--- src/rtl/half_adder_pipe.sv ---
// Lane-parallel half adder with a one-entry valid/ready output register.
// Optional saturating carry-event counter enabled by `HA_CARRY_COUNT_EN.
module half_adder_pipe #(
  parameter int WIDTH = 1,
  parameter int CNT_W = 16
) (
  input  logic             clk,
  input  logic             rst_n,
  input  logic             in_valid,
  output logic             in_ready,
  input  logic [WIDTH-1:0] a,
  input  logic [WIDTH-1:0] b,
  output logic             out_valid,
  input  logic             out_ready,
  output logic [WIDTH-1:0] sum,
`ifdef HA_CARRY_COUNT_EN
  output logic [WIDTH-1:0] c_out,
  output logic [CNT_W-1:0] carry_cnt
`else
  output logic [WIDTH-1:0] c_out
`endif
);

  logic             r_valid;
  logic [WIDTH-1:0] r_sum;
  logic [WIDTH-1:0] r_cout;
  logic             w_accept;

  // A full register may be refilled in the same cycle it drains.
  assign in_ready  = !r_valid || out_ready;
  assign w_accept  = in_valid && in_ready;
  assign out_valid = r_valid;
  assign sum       = r_sum;
  assign c_out     = r_cout;

  // NOTE: state uses non-blocking assignments so every register samples
  // pre-edge values; the async reset clears outputs without a clock edge.
  always_ff @(posedge clk or negedge rst_n) begin
    if (!rst_n) begin
      r_valid <= 1'b0;
      r_sum   <= '0;
      r_cout  <= '0;
    end else if (w_accept) begin
      r_valid <= 1'b1;
      r_sum   <= a ^ b;
      r_cout  <= a & b;
    end else if (out_ready) begin
      r_valid <= 1'b0;
    end
  end

`ifdef HA_CARRY_COUNT_EN
  localparam int PW = $clog2(WIDTH + 1);
  localparam int SW = ((CNT_W > PW) ? CNT_W : PW) + 1;

  logic [CNT_W-1:0] r_cnt;
  logic [PW-1:0]    w_pop;
  logic [SW-1:0]    w_cnt_sum;
  logic [SW-1:0]    w_cnt_max;
  logic [WIDTH-1:0] w_and;

  assign w_and     = a & b;
  assign w_cnt_max = SW'({CNT_W{1'b1}});
  assign w_cnt_sum = SW'(r_cnt) + SW'(w_pop);
  assign carry_cnt = r_cnt;

  // NOTE: combinational blocks assign a default first so no latch is inferred.
  always_comb begin
    w_pop = '0;
    for (int i = 0; i < WIDTH; i++) begin
      w_pop = w_pop + PW'(w_and[i]);
    end
  end

  always_ff @(posedge clk or negedge rst_n) begin
    if (!rst_n) begin
      r_cnt <= '0;
    end else if (w_accept) begin
      // Extra headroom bit lets the compare catch overflow before it wraps.
      r_cnt <= (w_cnt_sum > w_cnt_max) ? {CNT_W{1'b1}} : w_cnt_sum[CNT_W-1:0];
    end
  end
`endif

endmodule

--- config.mk ---
export PLATFORM = asap7
export DESIGN_NAME = half_adder_pipe
export DESIGN_NICKNAME = d
export VERILOG_FILES = /design/src/rtl/half_adder_pipe.sv
export SDC_FILE = /design/constraint.sdc
export NUM_CORES = 1
export LEC_CHECK = 0
export BUFFER_PORTS_ARGS = -buffer_cell BUFx2_ASAP7_75t_R
export CAP_MARGIN = 20
export CORE_AREA = 1 1 5.1 5.3
export CORNER = TC
export DETAILED_ROUTE_END_ITERATION = 8
export DIE_AREA = 0 0 6.1 6.3
export PLACE_DENSITY = 0.33
export SYNTH_ARGS = -nofsm -noshare
export SYNTH_HDL_FRONTEND = slang
export SYNTH_SLANG_ARGS = --single-unit
--- constraint.sdc ---
# times in ps, capacitances in fF
create_clock -name clk -period 400 [get_ports clk]
set_input_delay 100 -clock clk [delete_from_list [all_inputs] [get_ports clk]]
set_output_delay 100 -clock clk [all_outputs]
set_load 2 [all_outputs]
[After elaboration in Yosys (flattened, before gate mapping)]
Index checks and enable logic that the tools add are counted.
Widths: inputs -> output; s select.
Word-level totals
  register bits: 3
  logic and storage cells: 11
Operators by class
  muxes and demuxes: 2
  bitwise logic cells: 2
  reduce and logical (&&, ||, !) cells: 4
Operators by type and width (number)
  $mux 1: 2
  $reduce_bool 2->1: 1
  $and 1x1->1: 1
  $logic_and 1x1->1: 1
  $logic_not 1->1: 1
  $logic_or 1x1->1: 1
  $xor 1x1->1: 1

[Longest topological paths before layout]
Gate-level depths: netlist of run 1.
  depth in word-level cells: 4
  mapped depth: 3
  gate-level depth less buffers: 3

[Least setup slack after synthesis of run 1]
Ideal clock, no wire load.
  path type: input-to-output
  start point: input out_ready
  end point: output in_ready
  arrival time: 141.2 ps
  data required time: 300.0 ps
  setup slack: 158.8 ps
  stages on the path: 2
  buffers on the path: 1
  path through: OR2x2 BUFx3
On the way
  word-level cells in the longest chain between the ends: 1
Ends and longest elaborated chain
  start, declared: line 14  | input logic out_ready,
  $logic_or 1x1->1: line 30  | assign in_ready = !r_valid || out_ready;
  end, declared: line 10  | output logic in_ready,
Every way passes these cells.

[Final worst setup path of run 1]
Ends and elaborated chain as after synthesis.

==> summary.txt, run 1 <==
CP arrival = 168 ps
Pre-CTS setup slack = 131 ps
Area of the mapped netlist = 2.38 um2
H-Tree Depth = 1
Hpwl dp = 41.5 um
Gate Count Post-Synth = 17
Slew Limit Headroom = 85.9%
Share of layout cells above drive strength 1 = 54.8%
YS warnings = 1
Clock buffer depth = 2
Post-CTS setup buffer count = 0
Std cell rows = 15
Initial Util = 14.5%
Drc violations = 0
Die area = 38.4 um2
PostCTS Resize Cnt = 0
Vias = 162
First-pass GRT wire length = 72 um
PD cells = 7410 mW/mm2
Ports = 10
Final worst slack = 132 ps
Max Slew Vio Count = 0
Port bufs = 9
Final Wtd Congestion = 0.457
Req. time, crit path = 300 ps
HP Class = in -> async
Status = completed
Power Total = 31.1 uW
Max Cap Violations = 0
Final nets = 38
Number of hold buffers added after CTS = 0
Vias/cell = 2.66
Width of the die = 6.10 um
Fmax = 3720 MHz
Die height = 6.30 um
Period minus WS final = 268 ps
Crit path kind = in -> out
Crit start category = primary input
Routed Antenna Nets = 0
Cell variety after synth = 11
Fillers = 100
Seq/Total Area, Yosys = 47.9%
Routed len/inst = 0.705 um
Final cell count without fillers = 61
DRT iter0 DRCs = 1
Clk sink count = 3
Reg clk slew, reported paths = 9 ps
Clk root buf = BUFx2
Worst-margin pin slew = 45.1 ps
TritonCTS buffer count = 3
Yosys reg bits = 3
Total placed cells including tap cells = 57
Final Cycle Share = 67.1%
Area Growth Syn to Fin = 76.7%
Final setup fails = 0
Clock Skew = 1.02 ps
Final wirelength = 43 um
GRT Util Overall = 1.71%
GRT Residual Overflow = 0
Number of global-route vias before repair = 187
CTS tree = done
Final Hold Fails = 0
First-pass DRT Iterations = 2
Worst-Skew Late Latency = 33 ps
Worst Path Max Fanout = 2
Syn avg cell area = 0.140 um2
Largest net degree at the start of global routing = 5
RSZ-0062 raised after global routing = no
N_diodes = 0
Lkg Pwr = 2.26 nW
VDD IR max = 1.11 mV
Worst setup EP type = primary output
Core ar. = 16.4 um2
Final TNS setup = 0 ps
==> flip-flops by register name, summed over array words and instances, names as in the netlist <==
signal / cells
sum: 1
out_valid: 1
c_out: 1
==> power breakdown <==
group	switching [mW]	leakage [nW]	internal, mW
logic	0.00343	1.43	0.00350
clock network	0.00424	0.273	0.00994
registers	0.000930	0.560	0.00908
total	0.00860	2.26	0.0225
==> worst max-delay path, stage by stage <==
cell,delay [ps]
BUFx2,17
OR2x2,27
BUFx2,24
==> cells in the mapped netlist <==
cell type	instances	area share [%]
INVx1	4	7.4
DFFASRHQNx1	3	48
OAI21x1	1	4.9
NAND2x2	1	6.1
BUFx3	1	3.7
TIEHIx1	1	1.8
NAND2x1	1	3.7
OA21x2	1	4.3
OR2x2	1	3.7
XOR2x2	1	6.7
AOI21x1	2	9.8
==> worst paths after layout <==
kind,startpoint,end,slack [ps],cells after the start
setup / recovery,out_ready,in_ready,132,3
hold reg to reg,c_out$_DFFE_PN0P_,c_out$_DFFE_PN0P_,59,1
setup reg to reg,out_valid$_DFFE_PN0P_,c_out$_DFFE_PN0P_,248,3
max in group asynchronous,rst_n,out_valid$_DFFE_PN0P_,329,1
min in group clk,c_out$_DFFE_PN0P_,c_out$_DFFE_PN0P_,59,1
hold / removal,rst_n,c_out$_DFFE_PN0P_,57,1
==> kinds of logic (layout without fill, tap and decap cells) <==
logic type | count (synthesis) | count (layout) | synth area share (%)
compound gates | 4 | 4 | 19.0
xor+xnor | 1 | 1 | 6.75
buf+inv | 5 | 17 | 11.0
flops | 3 | 3 | 47.9
other cells | 1 | 3 | 1.84
simple gates | 3 | 3 | 13.5
==> stage by stage <==
step / utilization (%) / area, um2 / hold WS (ps)
final: 25.6 / 4.20 / 57.4
after global routing: 25.6 / 4.20 / 56.2
after CTS: 25.6 / 4.20 / 57.2
after detailed placement: 23.8 / 3.91 / 59.2
after global placement: 23.8 / 3.91 / 59.8
after floorplan: - / 2.46 / 56.1
==> cell type report <==
| type | instances | area (um2) | area share, % |
|---|---|---|---|
| Clock buffer | 4 | 0.292 | 6.94 |
| Inverter | 4 | 0.175 | 4.17 |
| Multi-Input combinational cell | 8 | 0.933 | 22.2 |
| Sequential cell | 3 | 1.14 | 27.1 |
| Tap cell | 30 | 0.875 | 20.8 |
| Tie cell | 3 | 0.131 | 3.13 |
| Timing Repair Buffer | 9 | 0.656 | 15.6 |
==> metal layers <==
metal / vias to the layer above / global-route usage (%) / wire length (um)
M1: 73 / - / -
M6: 0 / 0 / 0
M2: 75 / 3.28 / 15
M4: 4 / 0.917 / 6
M7: - / 0 / 0
M3: 10 / 2.12 / 16
M5: 0 / 2.50 / 3
==> layout by cell type (no fill, tap or decap) <==
cell type    synthesis  routed
OAI21x1              1       1
TIEHIx1              1       3
DFFASRHQNx1          3       3
NAND2x2              1       1
OA21x2               1       1
NAND2x1              1       1
OR2x2                1       1
BUFx2                0      13
INVx1                4       4
AOI21x1              2       2
XOR2x2               1       1
Power figures use the tool's default switching activity.
==> inputs of run 2 (changes only) <==
==> constraint.sdc (replaced) <==
# times in ps, capacitances in fF
create_clock -name clk -period 260 [get_ports clk]
set_input_delay 65 -clock clk [delete_from_list [all_inputs] [get_ports clk]]
set_output_delay 65 -clock clk [all_outputs]
set_load 2 [all_outputs]
==> run 2 against run 1 <==
Hold slack worse by 36 ps. Final area unchanged. Final cell count unchanged. Largest cell class unchanged. Largest power group unchanged.
==> summary.txt, run 2 (same netlist as run 1, synthesis figures left out) <==
Status = completed
Number of hold buffers added after CTS = 0
Core ar. = 16.4 um2
RSZ-0062 raised after global routing = no
Routed Antenna Nets = 0
PostCTS Resize Cnt = 0
Share of layout cells above drive strength 1 = 54.8%
CP arrival = 159 ps
Vias = 182
Period minus WS final = 224 ps
Final nets = 38
Clk root buf = BUFx2
HP Class = in -> async
Lkg Pwr = 2.26 nW
Final TNS setup = 0 ps
Hpwl dp = 38.4 um
Worst-margin pin slew = 44.8 ps
Worst setup EP type = primary output
Worst Path Max Fanout = 3
Crit-path max cell delay = 66 ps
Final Cycle Share = 86.0%
Routed len/inst = 0.738 um
Crit path kind = reg -> out
Largest net degree at the start of global routing = 5
Slew Limit Headroom = 86.0%
CTS tree = done
R2r worst-path depth = 3
R2R Path End = c_out$_DFFE_PN0P_
H-Tree Depth = 1
GRT Util Overall = 1.66%
Clock buffer depth = 2
Most frequent cells in the layout = BUFx2 (13), INVx1 (4), DFFASRHQNx1 (3), TIEHIx1 (3), AOI21x1 (2)
Port bufs = 9
Post-placement cell area = 3.91 um2
GRT Residual Overflow = 0
Die height = 6.30 um
VDD IR max = 1.84 mV
Die area = 38.4 um2
Area Growth Syn to Fin = 76.7%
Final Core Density = 25.6%
CP startpoint = out_valid$_DFFE_PN0P_
Max Cap Violations = 0
Drc violations = 0
Sequential Area = 1.14 um2
Width of the die = 6.10 um
Final Wtd Congestion = 0.457
CP bufs+invs = 1
Max Slew Vio Count = 0
Clk sink count = 3
PD cells = 11500 mW/mm2
Final Hold Fails = 0
Fillers = 84
First-pass GRT wire length = 67 um
Worst R2R Start = out_valid$_DFFE_PN0P_
Design area = 4.20 um2
Number of global-route vias before repair = 185
Vias/cell = 2.98
Area of the multi-input gates = 0.933 um2
Std cell rows = 15
Ports = 10
Crit start category = flip-flop
Most common cell after layout, fill and taps aside = BUFx2
Final wirelength = 45 um
Initial Util = 14.5%
Top Family by Delay on Critical Path = flip-flops
DRT iter0 DRCs = 2
Clock Skew = 1.18 ps
Final setup fails = 0
Req. time, crit path = 195 ps
Worst path cell trace = OR2x2 > BUFx2
Reg clk slew, reported paths = 9 ps
Reg2Reg Setup Slack = 109 ps
N_diodes = 0
CP max-delay cell = DFFASRHQNx1
Worst-Skew Late Latency = 34 ps
First-pass DRT Iterations = 2
TritonCTS buffer count = 3
Post-CTS setup buffer count = 0
Fmax = 4470 MHz
-- run 2: cell counts in the layout (fill, tap and decap cells not counted) --
No cell type changed its count.
-- run 2: metal layers --
metal  up-vias  global-route usage [%]  wire (um)
M1          73                       -          -
M2          89                    2.88         17
M3          14                    1.79         13
M4           6                   0.688          7
M5           0                    3.26          6
M6           0                       0          0
M7           -                       0          0
-- run 2: worst register-to-register path: cells and delay by family (launching register included) --
family,cells,stage delay (ps)
AO/OA/AOI/OAI,3,64
flip-flops,1,66
-- run 2: stage by stage --
| stage | hold WS, ps | power, mW | setup slack, ps | cells |
|---|---|---|---|---|
| after floorplan | 43.8 | 0.0222 | 83.5 | 19 |
| after global placement | 58.8 | 0.0265 | 61.8 | 57 |
| after detailed placement | 58.9 | 0.0264 | 61.2 | 57 |
| after CTS | 21.9 | 0.0486 | 35.4 | 61 |
| after global routing | 21.0 | 0.0501 | 32.1 | 61 |
| final | 21.8 | 0.0483 | 36.4 | 61 |
-- run 2: final cells by class --
class	instances	area share, %
inverter	4	4.17
multi-input combinational	8	22.2
tie	3	3.13
clock buffer	4	6.94
tap	30	20.8
sequential	3	27.1
timing repair buffer	9	15.6
-- run 2: worst max path at each step --
| stage | end | cells past startpoint |
|---|---|---|
| 2_1_floorplan | in_ready | 2 |
| 3_3_place_gp | in_ready | 3 |
| 3_5_place_dp | in_ready | 3 |
| 4_1_cts | in_ready | 2 |
| 5_1_grt | in_ready | 2 |
| 6_report | in_ready | 2 |
-- run 2: power breakdown --
group,leakage (nW),internal (mW),total [mW],switching [mW]
clock,0.273,0.0153,0.0222,0.00694
combinational,1.43,0.00539,0.0107,0.00526
sequential,0.560,0.0140,0.0154,0.00142
total,2.26,0.0347,0.0483,0.0136
